--- src/rtl/loctag_pkg.sv ---
// Shared definitions for the loctag probe-packet sequencer: state codes,
// mode codes, phase-duration width and the RSS reset fill value.
package loctag_pkg;

    localparam logic [2:0] ST_IDLE     = 3'd0;
    localparam logic [2:0] ST_FORCE_FS = 3'd1;
    localparam logic [2:0] ST_START    = 3'd2;
    localparam logic [2:0] ST_INFO     = 3'd3;
    localparam logic [2:0] ST_MOD      = 3'd4;
    localparam logic [2:0] ST_TAIL     = 3'd5;
    localparam logic [2:0] ST_WAIT_END = 3'd6;

    typedef enum logic [2:0] {
        IDLE     = ST_IDLE,
        FORCE_FS = ST_FORCE_FS,
        START    = ST_START,
        INFO     = ST_INFO,
        MOD      = ST_MOD,
        TAIL     = ST_TAIL,
        WAIT_END = ST_WAIT_END
    } state_t;

    localparam logic [1:0] MODE_B = 2'b10;
    localparam logic [1:0] MODE_N = 2'b01;

    localparam int DUR_W = 11;

    localparam logic RSS_RESET_BIT = 1'b1;

    // A zero-length START/INFO/MOD would never see its exit tick, so clamp to one.
    function automatic logic [DUR_W-1:0] min_one(input int d);
        return (d == 0) ? DUR_W'(1) : DUR_W'(d);
    endfunction

endpackage

--- src/rtl/loctag_us_tick.sv ---
// Microsecond tick generator: a clock divider plus a microsecond counter,
// both cleared whenever the sequencer enters a new state.
module loctag_us_tick #(
    parameter int CLK_PER_US = 50,
    parameter int CNT_W      = 11
) (
    input  logic             clk,
    input  logic             reset,
    input  logic             clear,
    output logic             us_tick,
    output logic [CNT_W-1:0] count
);

    localparam int DIV_W = $clog2(CLK_PER_US);
    localparam logic [DIV_W-1:0] DIV_LAST = DIV_W'(CLK_PER_US - 1);

    logic [DIV_W-1:0] div;

    assign us_tick = (div == DIV_LAST);

    // Divider wraps every CLK_PER_US clocks; the counter advances once per wrap.
    always_ff @(posedge clk or posedge reset) begin
        if (reset) begin
            div   <= '0;
            count <= '0;
        end else if (clear) begin
            div   <= '0;
            count <= '0;
        end else begin
            div <= us_tick ? '0 : div + 1'b1;
            if (us_tick) begin
                count <= count + 1'b1;
            end
        end
    end

endmodule

--- src/rtl/loctag_sequencer.sv ---
// Probe-packet sequencer for the backscatter localisation tag.
// Walks START, INFO, MOD, TAIL, WAIT_END with per-mode durations in microseconds,
// drives the modulation bit, frequency-shift enable, ADC start and latched RSS.
// Optional build macro LOCTAG_TRIG_FILTER_EN adds a 2-flop synchroniser and a
// 4-clock stability filter on trig.
module loctag_sequencer
    import loctag_pkg::*;
#(
    parameter int CLK_PER_US  = 50,
    parameter int PAYLOAD_LEN = 8,
    parameter int RSS_W       = 8,
    parameter int T_B_START   = 3,
    parameter int T_B_INFO    = 141,
    parameter int T_B_MOD     = 320,
    parameter int T_B_TAIL    = 32,
    parameter int T_N_START   = 2,
    parameter int T_N_INFO    = 64,
    parameter int T_N_MOD     = 128,
    parameter int T_N_TAIL    = 0
) (
    input  logic                   clk,
    input  logic                   reset,
    input  logic                   trig,
    input  logic                   force_fs,
    input  logic [1:0]             mode,
    input  logic [PAYLOAD_LEN-1:0] payload,
    input  logic                   adc_eoc,
    input  logic [RSS_W-1:0]       adc_data,
    output logic                   adc_soc,
    output logic                   fs_en,
    output logic                   mod_bit,
    output logic [RSS_W-1:0]       rss,
    output logic                   rss_valid,
    output logic                   us_tick,
    output logic [2:0]             phase,
    output logic                   done
);

    localparam logic [DUR_W-1:0] B_START = min_one(T_B_START);
    localparam logic [DUR_W-1:0] B_INFO  = min_one(T_B_INFO);
    localparam logic [DUR_W-1:0] B_MOD   = min_one(T_B_MOD);
    localparam logic [DUR_W-1:0] B_TAIL  = DUR_W'(T_B_TAIL);
    localparam logic [DUR_W-1:0] N_START = min_one(T_N_START);
    localparam logic [DUR_W-1:0] N_INFO  = min_one(T_N_INFO);
    localparam logic [DUR_W-1:0] N_MOD   = min_one(T_N_MOD);
    localparam logic [DUR_W-1:0] N_TAIL  = DUR_W'(T_N_TAIL);

    state_t                   state;
    state_t                   next_state;
    logic [1:0]               mode_reg;
    logic [PAYLOAD_LEN-1:0]   shift_reg;
    logic [DUR_W-1:0]         us_count;
    logic [DUR_W-1:0]         cur_dur;
    logic [DUR_W-1:0]         tail_dur;
    logic                     trig_eff;
    logic                     state_entry;
    logic                     phase_end;
    logic                     is_b;

`ifdef LOCTAG_TRIG_FILTER_EN
    logic       trig_s1;
    logic       trig_s2;
    logic       trig_filt;
    logic [1:0] stable_cnt;

    // Synchronise trig, then accept a new level only after 4 stable clocks.
    always_ff @(posedge clk or posedge reset) begin
        if (reset) begin
            trig_s1    <= 1'b0;
            trig_s2    <= 1'b0;
            trig_filt  <= 1'b0;
            stable_cnt <= 2'd0;
        end else begin
            trig_s1 <= trig;
            trig_s2 <= trig_s1;
            if (trig_s2 == trig_filt) begin
                stable_cnt <= 2'd0;
            end else if (stable_cnt == 2'd3) begin
                trig_filt  <= trig_s2;
                stable_cnt <= 2'd0;
            end else begin
                stable_cnt <= stable_cnt + 2'd1;
            end
        end
    end

    assign trig_eff = trig_filt;
`else
    assign trig_eff = trig;
`endif

    assign is_b        = (mode_reg == MODE_B);
    assign tail_dur    = is_b ? B_TAIL : N_TAIL;
    assign state_entry = (next_state != state);
    assign phase_end   = us_tick && (us_count == cur_dur - 1'b1);
    assign phase       = state;

    loctag_us_tick #(
        .CLK_PER_US (CLK_PER_US),
        .CNT_W      (DUR_W)
    ) u_us_tick (
        .clk     (clk),
        .reset   (reset),
        .clear   (state_entry),
        .us_tick (us_tick),
        .count   (us_count)
    );

    // Length in microseconds of the phase currently being timed.
    always_comb begin
        cur_dur = DUR_W'(1);
        case (state)
            START:   cur_dur = is_b ? B_START : N_START;
            INFO:    cur_dur = is_b ? B_INFO  : N_INFO;
            MOD:     cur_dur = is_b ? B_MOD   : N_MOD;
            TAIL:    cur_dur = tail_dur;
            default: cur_dur = DUR_W'(1);
        endcase
    end

    // State register.
    always_ff @(posedge clk or posedge reset) begin
        if (reset) begin
            state <= IDLE;
        end else begin
            state <= next_state;
        end
    end

    // Next-state selection (force, then abort, then timed flow) and state-decoded outputs.
    always_comb begin
        next_state = state;
        fs_en      = 1'b0;
        mod_bit    = 1'b0;
        fs_en      = (state != IDLE);
        if (state == MOD) begin
            mod_bit = shift_reg[PAYLOAD_LEN-1];
        end
        if (force_fs) begin
            next_state = FORCE_FS;
        end else if (!trig_eff) begin
            next_state = IDLE;
        end else begin
            case (state)
                IDLE:     if (mode == MODE_B || mode == MODE_N) next_state = START;
                FORCE_FS: next_state = IDLE;
                START:    if (phase_end) next_state = INFO;
                INFO:     if (phase_end) next_state = MOD;
                MOD:      if (phase_end) next_state = (tail_dur == '0) ? WAIT_END : TAIL;
                TAIL:     if (phase_end) next_state = WAIT_END;
                WAIT_END: next_state = WAIT_END;
                default:  next_state = IDLE;
            endcase
        end
    end

    // Per-packet datapath: mode capture, payload shifting, RSS latch and entry pulses.
    always_ff @(posedge clk or posedge reset) begin
        if (reset) begin
            mode_reg  <= 2'b00;
            shift_reg <= '0;
            rss       <= {RSS_W{RSS_RESET_BIT}};
            rss_valid <= 1'b0;
            adc_soc   <= 1'b0;
            done      <= 1'b0;
        end else begin
            adc_soc <= state_entry && (next_state == START);
            done    <= state_entry && (next_state == WAIT_END);
            if (state_entry && next_state == START) begin
                mode_reg  <= mode;
                shift_reg <= payload;
                rss       <= {RSS_W{RSS_RESET_BIT}};
                rss_valid <= 1'b0;
            end else begin
                if (state == MOD && us_tick) begin
                    shift_reg <= shift_reg << 1;
                end
                if (state == INFO && adc_eoc && !rss_valid) begin
                    rss       <= adc_data;
                    rss_valid <= 1'b1;
                end
            end
        end
    end

endmodule

--- config.mk ---
export PLATFORM = asap7
export DESIGN_NAME = loctag_sequencer
export DESIGN_NICKNAME = d
export VERILOG_FILES = /design/src/rtl/loctag_pkg.sv /design/src/rtl/loctag_us_tick.sv /design/src/rtl/loctag_sequencer.sv
export SDC_FILE = /design/constraint.sdc
export NUM_CORES = 1
export LEC_CHECK = 0
export ABC_AREA = 1
export BUFFER_PORTS_ARGS = -buffer_cell BUFx2_ASAP7_75t_R
export CAP_MARGIN = 15
export CORE_MARGIN = 1.5
export CORE_UTILIZATION = 23
export CORNER = TC
export DETAILED_ROUTE_END_ITERATION = 8
export PLACE_DENSITY = 0.4
export REMOVE_ABC_BUFFERS = 1
export SYNTH_ARGS = -nofsm -noshare
export SYNTH_HDL_FRONTEND = slang
export SYNTH_SLANG_ARGS = --single-unit
--- constraint.sdc ---
# times in ps, capacitances in fF
create_clock -name clk -period 490 [get_ports clk]
set_input_delay 98 -clock clk [delete_from_list [all_inputs] [get_ports clk]]
set_output_delay 98 -clock clk [all_outputs]
set_load 0.5 [all_outputs]
==> summary.md, run 1 <==
| Metric | Value |
|---|---|
| Storage element area | `15.54 µm²` |
| Clock Pin Slew Worst Setup and Hold Paths | `26 ps` |
| Design Power | `0.2157 mW` |
| Kind of end point of the critical path | `flop` |
| #FFs+latches synth | `41` |
| Final WL | `1015 µm` |
| CP most frequent cell | `NAND2x1` |
| Dpl ws | `17.92 ps` |
| P&R area growth vs syn | `16.89%` |
| Iteration-0 DRC Markers | `109` |
| Vert. Die Dim | `17.48 µm` |
| Most common cell in the synthesized netlist | `NAND2x1` |
| Critical path start-end classification | `flop to flop` |
| # rows | `53` |
| GRT Total Usage | `4.196%` |
| Worst path slowest cell | `DFFASRHQNx1` |
| Unrepaired setup endpoints after global routing | `no` |
| Vias | `3,109` |
| Period minus WS final | `465.9 ps` |
| Hold crit path type | `input pin to flop` |
| Highest clock rate | `2.146 GHz` |
| # port buffers | `39` |
| Fin nets | `460` |
| Gpl congestion | `0.5475` |
| Later-pin clock latency in the skew report | `58 ps` |
| Area of the multi-input gates | `27.61 µm²` |
| Max reg flops | `11` |
| Final Hold Viols | `0` |
| # H-tree levels | `2` |
| Fraction of registers with async set/reset | `100.0%` |
| Final worst slack | `24.11 ps` |
| Lkg Pwr | `43.91 nW` |
| PD cells | `3825 nW/µm²` |
| Clock skew | `3.611 ps` |
| Unique masters post-synth | `31` |
| Synthesized area per cell | `0.1386 µm²` |
| CTS tree | `built` |
| Crit path max fanout | `13` |
| Wire per inst | `1.866 µm` |
| Max_cap viols | `0` |
| Rel. slew slack | `35.78%` |
| Startpoint types | `flop` |
| Synth Instances | `348` |
| Dpl hpwl | `782.5 µm` |
| Fill count | `961` |
| First-pass GRT wire length | `1613 µm` |
| Peak VDD IR | `1.402 mV` |
| Post-route ant nets | `0` |
| Largest cells by area after synthesis | `DFFASRHQNx1 32%, NAND2x1 12%, NOR3x2 6.6%` |
| Max clock buf depth | `2` |
| Total CTS buffers | `5` |
| Outcome | `complete, no violations` |
| Slew at the pin closest to its max-slew limit | `205.5 ps` |
| Commonest cells in the netlist | `66 x NAND2x1, 64 x INVx1, 41 x DFFASRHQNx1, 28 x NOR2x1, 21 x OAI21x1` |
| Seq/Total Area, Yosys | `32.22%` |
| Clock sink count | `41` |
| CTS Root Cell | `BUFx4` |
| Cell Chain, Critical Path | `BUFx6f > INVx11 > NAND2x2 > OAI21x1 > NAND2x1 > XOR2x1 > NAND3x1 > NOR2x2 > AO21x1 > NAND2x1 > BUFx3 > INVx2 > OAI21x1 > NAND2x1 > NAND2x1` |
| Share of cells above drive strength 1 | `24.66%` |
| Hold Buf Count CTS | `0` |
| Largest net degree at the start of global routing | `42` |
| Crit-path leading delay family | `simple AND/OR/NAND/NOR gates` |
| # diodes | `0` |
| Max-slew violations | `0` |
| Share of the synthesized area in the top cell type | `32.22%` |
| YS warnings | `1` |
| Critical Path AT | `507 ps` |
| DRC | `0` |
| Grt total ovfl | `0` |
| Ys flop type | `DFFASRHQNx1` |
| Initial Utilization | `23.38%` |
| Final worst-path cycle share | `95.08%` |
| Vias in the first global route | `3,021` |
| Die area | `305.7 µm²` |
| WP buf/inv | `4` |
| Pre-Repair DR Iteration Count | `2` |
| Crit-path max cell delay | `63 ps` |
| Avg Vias per Cell | `5.715` |
| Synthesized area | `48.25 µm²` |
| Core ar. | `206.3 µm²` |
| Final Setup Violations | `0` |
| Die X-Extent | `17.48 µm` |
| Critical Path RT | `532 ps` |
| Yosys top cell by area | `DFFASRHQNx1` |
| IO Count | `40` |
## per-stage QoR
stage	utilization (%)	std cells	instance area (µm²)	TNS (ps)	hold WS, ps
after floorplan	-	379	48.32	-2666	55.38
after global placement	26.84	534	55.37	0	57.22
after detailed placement	26.84	534	55.37	0	57.45
after CTS	27.25	542	56.22	0	43.90
after global routing	27.33	544	56.40	0	42.94
final	27.33	544	56.40	0	47.39
## worst register-to-register path, stage by stage, from the launching register on
cell and delay [ps]:
DFFASRHQNx1 63, BUFx6f 32, INVx11 22, NAND2x2 17
OAI21x1 37, NAND2x1 27, XOR2x1 31, NAND3x1 26
NOR2x2 24, AO21x1 31, NAND2x1 17, BUFx3 37
INVx2 36, OAI21x1 24, NAND2x1 13, NAND2x1 13
## layer usage
| layer | vias up | routed length (µm) | global-route usage, % |
|---|---|---|---|
| M7 | - | 0 | 0 |
| M6 | 0 | 0 | 0 |
| M5 | 0 | 39 | 1.668 |
| M4 | 33 | 48 | 1.027 |
| M3 | 94 | 486 | 8.083 |
| M2 | 1778 | 441 | 9.684 |
| M1 | 1204 | - | - |
## worst paths after layout
check	from	to	slack [ps]	cells past startpoint
max	phase[1]	shift_reg[4]	24	15
max reg2reg	phase[1]	shift_reg[4]	24	15
max in group asynchronous	reset	rss[4]	317	2
min reg2reg	rss[0]	rss[0]	56	1
min	mode[1]	mode_reg[0]	47	2
min in group asynchronous	reset	shift_reg[5]	84	2
## cell type report
| type | instances | area share [%] |
|---|---|---|
| flip-flops and latches | 41 | 27.56 |
| inverters | 69 | 5.998 |
| tie cells | 41 | 3.180 |
| clock buffers | 6 | 1.215 |
| repair buffers | 51 | 7.316 |
| multi-input cells | 228 | 48.97 |
| well taps | 106 | 5.481 |
| clock inverters | 2 | 0.2844 |
## logic make-up after synthesis
family / after synthesis / synth area share (%)
AOI/OAI and AO/OA: 51 / 12.36
DFF: 41 / 32.22
other: 1 / 0.09066
buffers and inverters: 78 / 10.46
xor gates and xnor gates: 16 / 5.349
and+or+nand+nor: 161 / 39.53
## cell usage in the layout (no fill, tap or decap), drive strengths merged
cell	n
OA21	1
AO21	8
OR4	1
AND3	5
XNOR2	3
TIEHI	41
NAND3	17
BUF	57
AND2	6
DFFASRHQN	41
NOR3	25
INV	71
OR3	4
XOR2	13
AOI21	12
OA22	1
NAND2	70
OAI21	21
NOR2	32
OR2	1
AOI22	8
## where the power goes
group	internal, mW	switching, mW
combinational	0.0211	0.0392
sequential	0.0860	0.00622
clock	0.0272	0.0360
## what timing repair did
item | 4_1_cts | 5_1_grt
setup buffers | 0 | 2
gates resized for setup | 0 | 0
endpoints found under the setup margin | 0 | 14
(Power assumes the default switching activity.)
==> inputs of run 2 (changes only) <==
--- a/config.mk
+++ b/config.mk
@@ -9,10 +9,10 @@
 export BUFFER_PORTS_ARGS = -buffer_cell BUFx2_ASAP7_75t_R
 export CAP_MARGIN = 15
 export CORE_MARGIN = 1.5
-export CORE_UTILIZATION = 23
+export CORE_UTILIZATION = 50
 export CORNER = TC
 export DETAILED_ROUTE_END_ITERATION = 8
-export PLACE_DENSITY = 0.4
+export PLACE_DENSITY = 0.71
 export REMOVE_ABC_BUFFERS = 1
 export SYNTH_ARGS = -nofsm -noshare
 export SYNTH_HDL_FRONTEND = slang
==> summary.md, run 2 (synthesis results as in run 1) <==
| Metric | Value |
|---|---|
| Outcome | `complete, no violations` |
| P&R area growth vs syn | `14.26%` |
| Hold Buf Count CTS | `0 (unchanged)` |
| First-pass GRT wire length | `1380 µm (-14%)` |
| Non-Filler Instances | `503 (-7.5%)` |
| Post-CTS setup buffer count | `0 (unchanged)` |
| Largest net degree at the start of global routing | `42 (unchanged)` |
| Die area | `164.4 µm² (-46%)` |
| # H-tree levels | `2 (unchanged)` |
| Critical Path RT | `531 ps (about the same)` |
| Lkg Pwr | `42.70 nW (-2.8%)` |
| Worst path slowest cell | `DFFASRHQNx1` |
| Highest clock rate | `2.107 GHz (-1.8%)` |
| Critical Path AT | `515 ps (+8 ps)` |
| Pre-Repair DR Iteration Count | `2 (unchanged)` |
| WHS | `40.25 ps (-7.145 ps)` |
| Max clock buf depth | `2 (unchanged)` |
| Period minus WS final | `474.6 ps (+8.698 ps)` |
| Core ar. | `92.36 µm² (-55%)` |
| Design Power | `0.2067 mW (-4.2%)` |
| Final WL | `815 µm (-20%)` |
| Post-route cell area | `55.13 µm² (-2.2%)` |
| Grt total ovfl | `0 (unchanged)` |
| Most frequent cells in the layout | `66 x NAND2x1, 63 x INVx1, 44 x BUFx2` |
| Kind of end point of the critical path | `flop` |
| Hold path depth | `2 (unchanged)` |
| Total CTS buffers | `5 (unchanged)` |
| WL M2 | `341 µm (-23%)` |
| DRC | `0 (unchanged)` |
| Clock Pin Slew Worst Setup and Hold Paths | `50 ps (+24 ps)` |
| Wire per inst | `1.620 µm (-13%)` |
| Initial Utilization | `52.23% (+29 points)` |
| Gates resized, CTS repair | `0 (unchanged)` |
| CTS Root Cell | `BUFx2` |
| CTS tree | `built` |
| Fin nets | `455 (-1.1%)` |
| Dpl ws | `26.00 ps (+8.081 ps)` |
| CP most frequent cell | `NAND2x1` |
| Rel. slew slack | `40.07% (+4.3 points)` |
| DP Area | `54.00 µm² (-2.5%)` |
| Gpl congestion | `0.5638 (+3.0%)` |
| # port buffers | `39 (unchanged)` |
| Final Hold Viols | `0 (unchanged)` |
| Iteration-0 DRC Markers | `54 (-50%)` |
| Commonest non-fill, non-tap cell in the layout | `NAND2x1` |
| Vias in the first global route | `2,895 (-4.2%)` |
| Later-pin clock latency in the skew report | `59 ps (about the same)` |
| Final worst-path cycle share | `96.85% (+1.8 points)` |
| Vert. Die Dim | `12.82 µm (-27%)` |
| Share of cells above drive strength 1 | `23.79% (-0.87 points)` |
| Peak VDD IR | `1.606 mV (+15%)` |
| Critical path start-end classification | `flop to flop` |
| Final worst slack | `15.42 ps (-8.698 ps)` |
| Hold crit path type | `input pin to flop` |
| Slew at the pin closest to its max-slew limit | `191.8 ps (-13.73 ps)` |
| Post-route ant nets | `0 (unchanged)` |
| Layout Utilization | `59.68% (+32 points)` |
| Cell Chain, Critical Path | `BUFx3 > INVx11 > NAND2x2 > OAI21x1 > NAND2x1 > NAND2x1 > NAND2x1 > NOR2x1 > NAND2x1 > NOR2x2 > AO21x1 > NAND2x1 > BUFx3 > AOI21x1 > AOI22x1` |
| Dpl hpwl | `627.4 µm (-20%)` |
| Max_cap viols | `0 (unchanged)` |
| Vias | `3,054 (-1.8%)` |
| Setup TNS Final | `0 ps (unchanged)` |
| M3 Wirelength | `395 µm (-19%)` |
| Die X-Extent | `12.82 µm (-27%)` |
| # rows | `35 (-34%)` |
| Placed cell count | `495 (-7.3%)` |
| PD cells | `3749 nW/µm² (-2.0%)` |
| # diodes | `0 (unchanged)` |
| Unrepaired setup endpoints after global routing | `no` |
| Final Setup Violations | `0 (unchanged)` |
| Clock skew | `8.191 ps (+4.580 ps)` |
| Crit path max fanout | `10 (-3)` |
| Clock sink count | `41 (unchanged)` |
| Max-slew violations | `0 (unchanged)` |
| IO Count | `40 (unchanged)` |
| Max reg flops | `11 (unchanged)` |
| Crit-path max cell delay | `64 ps (about the same)` |
| GRT Total Usage | `6.349% (+2.2 points)` |
| Avg Vias per Cell | `6.072 (+6.2%)` |
| Startpoint types | `flop` |
| WL M4 | `54 µm (+13%)` |
| R2R cell count | `15 (unchanged)` |
==> run 2: cell types whose count changed in the layout (fill, tap and decap cells not counted), sizes merged <==
cell	previous run	this run
CKINVDC	0	2
BUF	57	51
INV	71	70
==> run 2: cell type report <==
class	count	area, µm²
clock buffer	5	0.3645
clock inverter	3	0.7582
fill	526	37.24
inverter	69	3.383
multi-input combinational	228	27.61
sequential	41	15.54
tap	70	2.041
tie	41	1.793
timing repair buffer	46	3.630
==> run 2: critical path: cells and delay by family (launching register included) <==
kind,cells,cell delay (ps)
flip-flops,1,64
buffers and inverters,3,86
AO/OA/AOI/OAI,4,142
AND/OR/NAND/NOR,8,150
==> run 2: final timing paths <==
path / startpoint / end / slack (ps)
min in group asynchronous: reset / u_us_tick.count[9] / 77
min reg2reg: rss[3] / rss[3] / 56
max in group asynchronous: reset / rss[3] / 332
min: mode[1] / mode_reg[0] / 40
max: phase[2] / rss[6] / 15
max reg2reg: phase[2] / rss[6] / 15
==> run 2: report_power, final <==
group	leakage (nW)	switching (mW)	internal, mW
sequential	6.74	0.00624	0.0855
combinational	35.2	0.0386	0.0204
clock	0.779	0.0406	0.0152
==> run 2: metal layers <==
layer / part of all wire, % / vias to the layer above / track usage [%]
M5: 2.8 / 0 / 1.591
M3: 48 / 132 / 12.34
M6: 0 / 0 / 0
M4: 6.6 / 31 / 1.644
M1: - / 1192 / -
M7: 0 / - / 0
M2: 42 / 1699 / 15.32
